<file path="src/rtl/uart_rx_fifo.sv">
// Receive FIFO behind the UART receiver: edge-captured bytes, first-word-fall-through read side.
// Optional idle-timeout flag is compiled in when UART_RX_FIFO_TIMEOUT_EN is defined.
module uart_rx_fifo #(
  parameter int DEPTH          = 16,
  parameter int ADDR_W         = $clog2(DEPTH),
  parameter int TIMEOUT_CYCLES = 3480
) (
  input  logic              clk,
  input  logic              reset,
  input  logic [7:0]        rx_data,
  input  logic              rx_valid,
  output logic [7:0]        rd_data,
  output logic              rd_valid,
  input  logic              rd_ready,
  output logic [ADDR_W:0]   count,
  output logic              full,
  output logic              empty,
  output logic              overflow,
  input  logic              overflow_clr,
  output logic              timeout_irq,
  input  logic              timeout_clr
);

  logic [7:0]      mem_q [DEPTH];
  logic [ADDR_W:0] wr_ptr_q, wr_ptr_d;
  logic [ADDR_W:0] rd_ptr_q, rd_ptr_d;
  logic [ADDR_W:0] count_q, count_d;
  logic            rx_valid_q;
  logic            overflow_q, overflow_d;
  logic            push_req, push, pop, drop;

  assign empty    = (wr_ptr_q == rd_ptr_q);
  assign full     = (wr_ptr_q[ADDR_W] != rd_ptr_q[ADDR_W]) &&
                    (wr_ptr_q[ADDR_W-1:0] == rd_ptr_q[ADDR_W-1:0]);
  assign rd_valid = ~empty;
  assign rd_data  = empty ? 8'h00 : mem_q[rd_ptr_q[ADDR_W-1:0]];
  assign count    = count_q;
  assign overflow = overflow_q;

  // A full FIFO can still take a byte when the head leaves in the same cycle.
  assign push_req = rx_valid & ~rx_valid_q;
  assign pop      = rd_valid & rd_ready;
  assign push     = push_req & (~full | pop);
  assign drop     = push_req & full & ~pop;

  always_comb begin
    wr_ptr_d   = wr_ptr_q + (ADDR_W+1)'(push);
    rd_ptr_d   = rd_ptr_q + (ADDR_W+1)'(pop);
    count_d    = count_q;
    overflow_d = overflow_q;
    case ({push, pop})
      2'b10:   count_d = count_q + 1'b1;
      2'b01:   count_d = count_q - 1'b1;
      default: count_d = count_q;
    endcase
    if (drop)              overflow_d = 1'b1;
    else if (overflow_clr) overflow_d = 1'b0;
  end

  always_ff @(posedge clk) begin
    if (push) mem_q[wr_ptr_q[ADDR_W-1:0]] <= rx_data;
  end

  // Edge detector starts at 1 so a level already high out of reset is not taken as a new byte.
  always_ff @(posedge clk or posedge reset) begin
    if (reset) begin
      wr_ptr_q   <= '0;
      rd_ptr_q   <= '0;
      count_q    <= '0;
      overflow_q <= 1'b0;
      rx_valid_q <= 1'b1;
    end else begin
      wr_ptr_q   <= wr_ptr_d;
      rd_ptr_q   <= rd_ptr_d;
      count_q    <= count_d;
      overflow_q <= overflow_d;
      rx_valid_q <= rx_valid;
    end
  end

`ifdef UART_RX_FIFO_TIMEOUT_EN
  localparam logic [15:0] IdleMax = 16'(TIMEOUT_CYCLES - 1);

  logic [15:0] idle_q, idle_d;
  logic        timeout_q, timeout_d;
  logic        timeout_set;

  always_comb begin
    idle_d = idle_q;
    if (push || pop || empty) idle_d = '0;
    else if (idle_q != IdleMax) idle_d = idle_q + 16'd1;
    timeout_set = ~empty && (idle_d == IdleMax) && (idle_q != IdleMax);
    timeout_d   = timeout_q;
    if (timeout_set)               timeout_d = 1'b1;
    else if (timeout_clr || empty) timeout_d = 1'b0;
  end

  always_ff @(posedge clk or posedge reset) begin
    if (reset) begin
      idle_q    <= '0;
      timeout_q <= 1'b0;
    end else begin
      idle_q    <= idle_d;
      timeout_q <= timeout_d;
    end
  end

  assign timeout_irq = timeout_q;
`else
  logic unused_timeout;
  assign unused_timeout = timeout_clr | (TIMEOUT_CYCLES == 0);
  assign timeout_irq    = 1'b0;
`endif

endmodule

</file>
<file path="config.mk">
export PLATFORM = ihp-sg13g2
export DESIGN_NAME = uart_rx_fifo
export DESIGN_NICKNAME = d
export VERILOG_FILES = /design/src/rtl/uart_rx_fifo.sv
export SDC_FILE = /design/constraint.sdc
export NUM_CORES = 1
export LEC_CHECK = 0
export ABC_AREA = 1
export BUFFER_PORTS_ARGS = -buffer_cell sg13g2_buf_2
export CAP_MARGIN = 20
export CORE_UTILIZATION = 65
export CTS_BUF_LIST = sg13g2_buf_8
export CTS_CLUSTER_DIAMETER = 150
export CTS_CLUSTER_SIZE = 7
export DETAILED_ROUTE_END_ITERATION = 10
export MAX_ROUTING_LAYER = Metal4
export PLACE_DENSITY = 0.84
export SYNTH_ARGS = -nofsm -noshare
export SYNTH_HDL_FRONTEND = slang
export SYNTH_SLANG_ARGS = --single-unit
</file>
<file path="constraint.sdc">
create_clock -name clk -period 3.6 [get_ports clk]
set_input_delay 0 -clock clk [delete_from_list [all_inputs] [get_ports clk]]
set_output_delay 0 -clock clk [all_outputs]
set_load 0.1 [all_outputs]
</file>
==> impl_metrics.toml, run 1 <==
[synthesis]
synth_area_leaders = "dfrbpq_1 56%, nand2_1 11%, o21ai_1 10%, a21oi_1 5.0%, a221oi_1 3.2%"
dominantRegCellSynth = "dfrbpq_1"
synthCells = 772
synth_most_common_cell = "nand2_1"
ys_seq_area_share_pct = 55.75
synthMuxAreaShare_pct = 0
ys_warn_count = 1
synth-seq-cells = 145
synth_top_area_share_pct = 55.75
ys_types = 27
synth_comb_area_leader = "compound AO/OA/AOI/OAI gates"
ys_top_cells_by_count = "198 x nand2_1, 145 x dfrbpq_1, 143 x o21ai_1, 70 x a21oi_1, 33 x inv_1"
synth_compound_area_share_pct = 18.57
yosysTopAreaCell = "dfrbpq_1"
synth_area_mm2 = 0.01274
synth_xor_area_share_pct = 2.165
synthSimpleGateAreaFrac_pct = 17.03
synth.avg_cell_area_um2 = 16.50

[layout]
diodes = 0
layout.cells.non_filler = 1035
syn2layout_area_growth_pct = 20.66
nNetsFinal = 1036
drive_gt1_share_pct = 11.40

[clock_network]
cts_tree = "built"
htreeDepth = 5
cts-buffers-inserted = 49
cts_resized = 0
clock_latency_ps = 300
clock-root-buffer = "buf_8"
clock_sinks = 145
ctsLongestPathBuffers = 3
cts.clk_slew.worst_paths_ps = 30

[floorplan]
die_h_um = 175.0
core_area_mm2 = 0.01901
dieArea_mm2 = 0.03063
initial_utilization_pct = 67.03
io_pins = 32
rows = 36
taps = 0
die_x_um = 175.0

[global_routing]
track_usage_pct = 15.33
grt_antenna_before_repair = 0
grt_pass1_vias = 6100
grt_max_degree = 17
grt_first_pass_wirelength_um = 39730
grt-ovfl-total = 0

[critical_path]
crit_family = "buffers and inverters"
arrival_ps = 2170
crit_path_start_kind = "flop"
cp_num_buf_inv = 5
cp.required_ps = 3600
critPathMaxStageDelay_ps = 290
cp_slowest_cell = "dfrbpq_1"
worstPathMaxFanout = 8
worstSetupPathType = "flop to output pin"
endpoint_kind = "output pin"
crit_chain = "buf_1, buf_1, buf_1, buf_1, a21oi_1, a221oi_1, nor3_1, nor3_1, buf_2"
crit_top_cell = "buf_1"

[status]
violations = "fanout limit"
outcome = "finished, violations left"

[timing]
setup-tns-final_ps = 0
hold_viol = 0
max_freq_mhz = 461.8
grt_setup_unrepaired = "false"
min_period_ps = 2166
setup_viol = 0
slew_headroom_pct = 85.04
period_share_pct = 60.15
maxSlewViolCount = 0
skew_ps = 4.645
drv_fanout = 1
worst_pin_slew_ps = 375.0

[placement]
hpwl_um = 18270
portBuffers = 29
dpl.cell_count = 959
gp_congestion = 0.5817

[route]
drtPass1Iterations = 4
antenna_left = 0
drc = 0
viasPerCell = 5.949
routedWlPerCell_um = 23.86
vias = 6157
drt_iter0_markers = 480
wl_um = 24690

[power_and_ir_drop]
p_leak_uw = 0.3321
p_per_area_mw_per_mm2 = 465.7
peakVddDrop_v = 0.009210

[job]
maxCapViolations = 0

[worst_hold_path]
min_path_type = "input pin to flop"
==> cells in the final DEF, fill, tap and decap left out, drive strengths merged <==
cell	n
tielo	1
a21oi	71
o21ai	143
nand2b	2
nor2b	5
a221oi	28
nand2	225
nor2	16
tiehi	128
nor3	22
xnor2	16
inv	51
xor2	3
buf	164
a21o	1
dfrbpq	145
nand3	2
dlygate4sd3	12
==> repair_timing <==
action	CTS	global route
setup buffers	0	0
endpoints found under the hold margin	26	0
hold buffers	12	0
==> per-stage QoR <==
step	total power (uW)	instance area, um^2	worst slack (ps)	util, %	hold WS [ps]
after floorplan	5064	13660	1696	-	50.84
after global placement	5466	13940	1833	73.34	118.7
after detailed placement	5587	13940	1801	73.34	121.8
after CTS	7138	15370	1467	80.88	127.6
after global routing	7483	15370	1288	80.88	144.7
final	7159	15370	1434	80.88	140.1
==> path summary, 6_finish.rpt <==
path,start,to,slack [ps],depth (start not counted)
min reg2reg,rd_ptr_q[4]$_DFF_PP0_,rd_ptr_q[4]$_DFF_PP0_,290,1
min,rx_data[0],mem_q[13][0]$_DFFE_PP_,140,4
max reg2reg,rd_ptr_q[0]$_DFF_PP0_,mem_q[7][7]$_DFFE_PP_,1780,14
min in group asynchronous,reset,wr_ptr_q[0]$_DFF_PP0_,330,3
max in group asynchronous,reset,rd_ptr_q[4]$_DFF_PP0_,2980,4
max,rd_ptr_q[2]$_DFF_PP0_,rd_data[0],1430,9
==> cells by family after synthesis <==
kind of cell,Yosys count
and+or+nand+nor,272
AOI/OAI and AO/OA,243
DFF,145
buffers and inverters,91
xor gates and xnor gates,19
other,2
==> metal layers <==
| layer | vias to the layer above | global-route usage [%] | wire length, um |
|---|---|---|---|
| Metal4 | 0 | 0.1769 | 1381 |
| Metal1 | 3098 | - | - |
| Metal3 | 247 | 16.12 | 10230 |
| Metal2 | 2812 | 29.44 | 13080 |
| Metal5 | - | - | 0 |
==> worst min-delay path, cell delays in order <==
cell and delay (ps):
buf_2 60, inv_1 40, buf_1 200, o21ai_1 100
==> state kept, by name, summed over array words and instances, names as in the netlist <==
signal	count
mem_q	128
wr_ptr_q	5
count	5
rd_ptr_q	5
rx_valid_q	1
overflow	1
==> layout make-up <==
class / instances / area, um^2
clock inverter: 15 / 81.65
inverter: 36 / 201.4
multi-input combinational: 534 / 4812
fill: 737 / 3634
clock buffer: 49 / 1156
tie: 129 / 936.2
sequential: 145 / 7103
timing repair buffer: 127 / 1083
==> report_power, final <==
part | total [uW] | internal (uW) | switching, uW
registers | 3500 | 3200 | 297
clock network | 1520 | 1010 | 517
logic | 2140 | 619 | 1520
Note: power is estimated with default switching activity, not from simulation.
==> run 2: changes to the inputs <==
--- a/config.mk
+++ b/config.mk
@@ -8,13 +8,13 @@
 export ABC_AREA = 1
 export BUFFER_PORTS_ARGS = -buffer_cell sg13g2_buf_2
 export CAP_MARGIN = 20
-export CORE_UTILIZATION = 65
+export CORE_UTILIZATION = 62
 export CTS_BUF_LIST = sg13g2_buf_8
 export CTS_CLUSTER_DIAMETER = 150
 export CTS_CLUSTER_SIZE = 7
 export DETAILED_ROUTE_END_ITERATION = 10
 export MAX_ROUTING_LAYER = Metal4
-export PLACE_DENSITY = 0.84
+export PLACE_DENSITY = 0.81
 export SYNTH_ARGS = -nofsm -noshare
 export SYNTH_HDL_FRONTEND = slang
 export SYNTH_SLANG_ARGS = --single-unit
==> constraint.sdc (replaced) <==
create_clock -name clk -period 2.2 [get_ports clk]
set_input_delay 0 -clock clk [delete_from_list [all_inputs] [get_ports clk]]
set_output_delay 0 -clock clk [all_outputs]
set_load 0.1 [all_outputs]
==> impl_metrics.toml, run 2 (synthesis gave the netlist of run 1 again) <==
[timing]
setup-tns-final_ps = 0
min_period_ps = 2020
worst_pin_slew_ps = 407.8
skew_ps = 8.804
hold_viol = 0
period_share_pct = 91.83
drv_fanout = 1
slew_headroom_pct = 83.74
setup_viol = 0
max_freq_mhz = 495.0
maxSlewViolCount = 0
hold_ws_ps = 127.6
grt_setup_unrepaired = "false"

[route]
routedWlPerCell_um = 24.69
drt_iter0_markers = 434
wl_um = 25600
viasPerCell = 6.059
vias = 6283
antenna_left = 0
drtPass1Iterations = 5
drc = 0

[clock_network]
postCtsSetupBuffers = 0
clock-root-buffer = "buf_8"
clock_latency_ps = 300
cts-buffers-inserted = 49
cts.clk_slew.worst_paths_ps = 30
htreeDepth = 5
ctsLongestPathBuffers = 3
cts_tree = "built"
clock_sinks = 145

[critical_path]
crit_path_start_kind = "flop"
worstSetupPathType = "flop to output pin"
crit_chain = "buf_1, buf_1, buf_1, buf_1, a21oi_1, o21ai_1, a221oi_1, nor3_1, buf_2"
rrSetupSlack_ps = 450
critical_path.startpoint = "rd_ptr_q[2]$_DFF_PP0_"
cp.required_ps = 2200
critPathMaxStageDelay_ps = 310
arrival_ps = 2020
r2r-end = "count[4]$_DFFE_PP0P_"
endpoint_kind = "output pin"
cp_slowest_cell = "dfrbpq_1"
r2r.worst_path.cells = 14
crit_top_cell = "buf_1"
worstSetupEndpoint = "rd_data[5]"
worstPathMaxFanout = 8
timing.rr.start = "rd_ptr_q[2]$_DFF_PP0_"

[layout]
multi_input_area_mm2 = 0.004812
diodes = 0
drive_gt1_share_pct = 11.67
final_common_cell = "nand2_1"
nNetsFinal = 1038
syn2layout_area_growth_pct = 20.86
final_cell_mix = "198 x nand2_1, 145 x dfrbpq_1, 143 x o21ai_1"
largest_register_ffs = 128
fillCellCount = 824
seqCellArea_mm2 = 0.007103

[global_routing]
grt_first_pass_wirelength_um = 40730
grt_max_degree = 17
track_usage_pct = 15.35
grt_antenna_before_repair = 0
grt-ovfl-total = 0
grt_pass1_vias = 6140

[job]
maxCapViolations = 0

[power_and_ir_drop]
peakVddDrop_v = 0.01314
p_leak_uw = 0.3877
p_per_area_mw_per_mm2 = 764.4

[floorplan]
die_x_um = 178.4
initial_utilization_pct = 63.69
die_h_um = 178.4
dieArea_mm2 = 0.03181
rows = 37
taps = 0
core_area_mm2 = 0.02001
io_pins = 32

[status]
outcome = "finished, violations left"
violations = "fanout limit"

[placement]
hpwl_um = 18580
portBuffers = 29
gp_congestion = 0.5689

[worst_hold_path]
min_path_type = "input pin to flop"
hp-start = "rx_data[7]"
run 2: cell types whose count changed in the layout (fill, tap and decap cells not counted), sizes merged:
| cell | before | now |
|---|---|---|
| buf | 164 | 166 |
run 2: stage by stage:
| stage | instance area (um^2) | power, uW | std cells | setup slack (ps) | utilization, % |
|---|---|---|---|---|---|
| 2_1_floorplan | 13660 | 8287 | 899 | 295.9 | - |
| 3_3_place_gp | 13960 | 8979 | 961 | 578.1 | 69.78 |
| 3_5_place_dp | 13960 | 9168 | 961 | 527.2 | 69.78 |
| 4_1_cts | 15390 | 11720 | 1037 | 189.3 | 76.95 |
| 5_1_grt | 15400 | 12310 | 1037 | 24.94 | 76.97 |
| 6_report | 15400 | 11770 | 1037 | 179.7 | 76.97 |
run 2: worst max-delay path, delay by kind of cell (launching register included):
family	cells	cell delay, ps
AO/OA/AOI/OAI	3	310
AND/OR/NAND/NOR	1	130
buffers and inverters	5	960
flip-flops	1	310
run 2: power breakdown:
part	switching, uW	total, uW	internal [uW]
clock network	861	2510	1650
logic	2480	3520	1030
registers	510	5750	5240
run 2: what timing repair did:
item / in CTS / in global routing
resized for setup: 0 / 1
hold buffers: 12 / 0
endpoints found under the hold margin: 23 / 0
endpoints found under the setup margin: 0 / 1
run 2: cell type report:
class | count | share of cell area, %
Sequential cell | 145 | 46.13
Multi-Input combinational cell | 534 | 31.25
Clock buffer | 49 | 7.506
Timing Repair Buffer | 129 | 7.199
Tie cell | 129 | 6.080
Inverter | 36 | 1.308
Clock inverter | 15 | 0.5302
run 2: routing by layer:
| metal | global-route usage, % | routed length [um] | up-vias |
|---|---|---|---|
| Metal1 | - | - | 3113 |
| Metal2 | 28.80 | 13120 | 2872 |
| Metal3 | 16.58 | 10820 | 298 |
| Metal4 | 0.3264 | 1658 | 0 |
| Metal5 | - | 0 | - |
run 2: how the worst min path moves through the flow:
stage,endpoint,cells after the start
floorplan,rx_valid_q$_DFF_PP1_,1
global placement,rx_valid_q$_DFF_PP1_,2
detailed placement,rx_valid_q$_DFF_PP1_,2
CTS,mem_q[3][7]$_DFFE_PP_,4
global route,mem_q[3][7]$_DFFE_PP_,4
finish,mem_q[3][7]$_DFFE_PP_,4
==> run 3: changes to the inputs <==
--- a/config.mk
+++ b/config.mk
@@ -8,13 +8,13 @@
 export ABC_AREA = 1
 export BUFFER_PORTS_ARGS = -buffer_cell sg13g2_buf_2
 export CAP_MARGIN = 20
-export CORE_UTILIZATION = 62
+export CORE_UTILIZATION = 60
 export CTS_BUF_LIST = sg13g2_buf_8
 export CTS_CLUSTER_DIAMETER = 150
 export CTS_CLUSTER_SIZE = 7
 export DETAILED_ROUTE_END_ITERATION = 10
 export MAX_ROUTING_LAYER = Metal4
-export PLACE_DENSITY = 0.81
+export PLACE_DENSITY = 0.78
 export SYNTH_ARGS = -nofsm -noshare
 export SYNTH_HDL_FRONTEND = slang
 export SYNTH_SLANG_ARGS = --single-unit
==> impl_metrics.toml, run 3 (synthesis gave the netlist of run 1 again) <==
[status]
outcome = "finished, violations left"
violations = "fanout limit"

[floorplan]
taps = 0
core_area_mm2 = 0.02089
dieArea_mm2 = 0.03266
initial_utilization_pct = 60.99
die_x_um = 180.7
io_pins = 32
rows = 38
die_h_um = 180.7

[layout]
fin_util_pct = 73.58
nNetsFinal = 1037
largest_register_ffs = 128
syn2layout_area_growth_pct = 20.65
final_common_cell = "nand2_1"
diodes = 0
final_cell_mix = "198 x nand2_1, 145 x dfrbpq_1, 143 x o21ai_1"
drive_gt1_share_pct = 11.58

[global_routing]
grt-ovfl-total = 0
grt_antenna_before_repair = 0
grt_pass1_vias = 6175
grt_first_pass_wirelength_um = 39770
grt_max_degree = 17
track_usage_pct = 14.18

[worst_hold_path]
hold_depth = 4
min_path_type = "input pin to flop"
hp-start = "rx_data[7]"
worstHoldEndpoint = "mem_q[11][7]$_DFFE_PP_"

[clock_network]
clock_latency_ps = 300
cts-buffers-inserted = 49
clock-root-buffer = "buf_8"
clock_sinks = 145
cts_tree = "built"
postCtsSetupBuffers = 0
ctsLongestPathBuffers = 3
cts.clk_slew.worst_paths_ps = 30
htreeDepth = 5

[critical_path]
cp.required_ps = 2200
worstSetupPathType = "flop to output pin"
arrival_ps = 2000
crit_path_start_kind = "flop"
timing.rr.start = "rd_ptr_q[2]$_DFF_PP0_"
r2r.worst_path.cells = 13
endpoint_kind = "output pin"
rrSetupSlack_ps = 560
worstPathMaxFanout = 8
r2r-end = "count[4]$_DFFE_PP0P_"

[route]
wl_metal2_um = 12420
antenna_left = 0
viasPerCell = 5.847
wl_metal4_um = 1236
drtPass1Iterations = 5
drt_iter0_markers = 450
vias = 6057
wl_um = 24200
drc = 0
routedWlPerCell_um = 23.35
wl_metal3_um = 10540

[placement]
dp_slack_ps = 505.5
gp_congestion = 0.6239
portBuffers = 29
hpwl_um = 18350

[power_and_ir_drop]
internal-power_uw = 7916
p_sw_uw = 3790
p_sw_share_pct = 32.37
peakVddDrop_v = 0.01059
combPwrFrac_pct = 29.9
pwr-share-seq_pct = 48.8
clkPwrFrac_pct = 21.3
p_leak_uw = 0.4458
p_per_area_mw_per_mm2 = 761.6

[timing]
setup-tns-final_ps = 0
max_freq_mhz = 500.4
min_period_ps = 1999
grt_setup_unrepaired = "false"
worst_pin_slew_ps = 392.5
drv_fanout = 1
slew_headroom_pct = 84.35
maxSlewViolCount = 0
hold_ws_ps = 101.7
setup_viol = 0
period_share_pct = 90.84
setup_slack_ps = 201.5
hold_viol = 0
skew_ps = 6.339

[job]
maxCapViolations = 0
## run 3: cell count changes in the layout (fill, tap and decap cells not counted), sizes merged
cell / before / now
buf: 166 / 167
dlygate4sd3: 12 / 10
## run 3: final cells by class
class                   instances  area, um^2
clock buffers                  49        1156
clock inverters                15       81.65
fillers                       898        5519
inverters                      36       201.4
multi-input cells             534        4812
flip-flops and latches        145        7103
tie cells                     129       936.2
repair buffers                128        1081
## run 3: worst max-delay path: stages (launching register included)
cell      delay [ps]
dfrbpq_1         250
buf_1            170
buf_1            160
buf_1            160
buf_1            190
a21oi_1          100
a221oi_1         160
nor3_1            70
nor3_1           160
buf_2            270
## run 3: how the worst max path moves through the flow
| stage | start | endpoint | slack, ps |
|---|---|---|---|
| final | rd_ptr_q[2]$_DFF_PP0_ | rd_data[0] | 200 |
| after global routing | rd_ptr_q[2]$_DFF_PP0_ | rd_data[2] | 20 |
| after CTS | rd_ptr_q[2]$_DFF_PP0_ | rd_data[2] | 160 |
| after detailed placement | rd_ptr_q[2]$_DFF_PP0_ | rd_data[0] | 510 |
| after global placement | rd_ptr_q[2]$_DFF_PP0_ | rd_data[2] | 530 |
| after floorplan | rd_ptr_q[1]$_DFF_PP0_ | rd_data[0] | 300 |
## run 3: repair_timing
item                                    CTS  global route
endpoints found under the hold margin    25             0
endpoints found under the setup margin    0             1
resized for setup                         0             1
hold buffers                             10             0
## run 3: power by group through the flow
stage | logic [uW] | clock network [uW] | registers [uW]
finish | 3500 | 2490 | 5720
global route | 3840 | 2630 | 5800
CTS | 3480 | 2500 | 5720
detailed placement | 3440 | 0 | 5740
global placement | 3310 | 0 | 5700
floorplan | 2580 | 0 | 5710
## run 3: per-stage QoR
| stage | cells | power (uW) | area (um^2) |
|---|---|---|---|
| 3_5_place_dp | 962 | 9179 | 13970 |
| 6_report | 1036 | 11710 | 15370 |
| 4_1_cts | 1036 | 11700 | 15370 |
| 2_1_floorplan | 899 | 8287 | 13660 |
| 3_3_place_gp | 962 | 9003 | 13970 |
| 5_1_grt | 1036 | 12270 | 15370 |
## run 3: routing by layer
metal | vias up | GRT usage (%) | part of all wire, %
Metal5 | - | - | 0
Metal4 | 0 | 0.3966 | 5.1
Metal3 | 203 | 15.65 | 44
Metal2 | 2753 | 26.05 | 51
Metal1 | 3101 | - | -
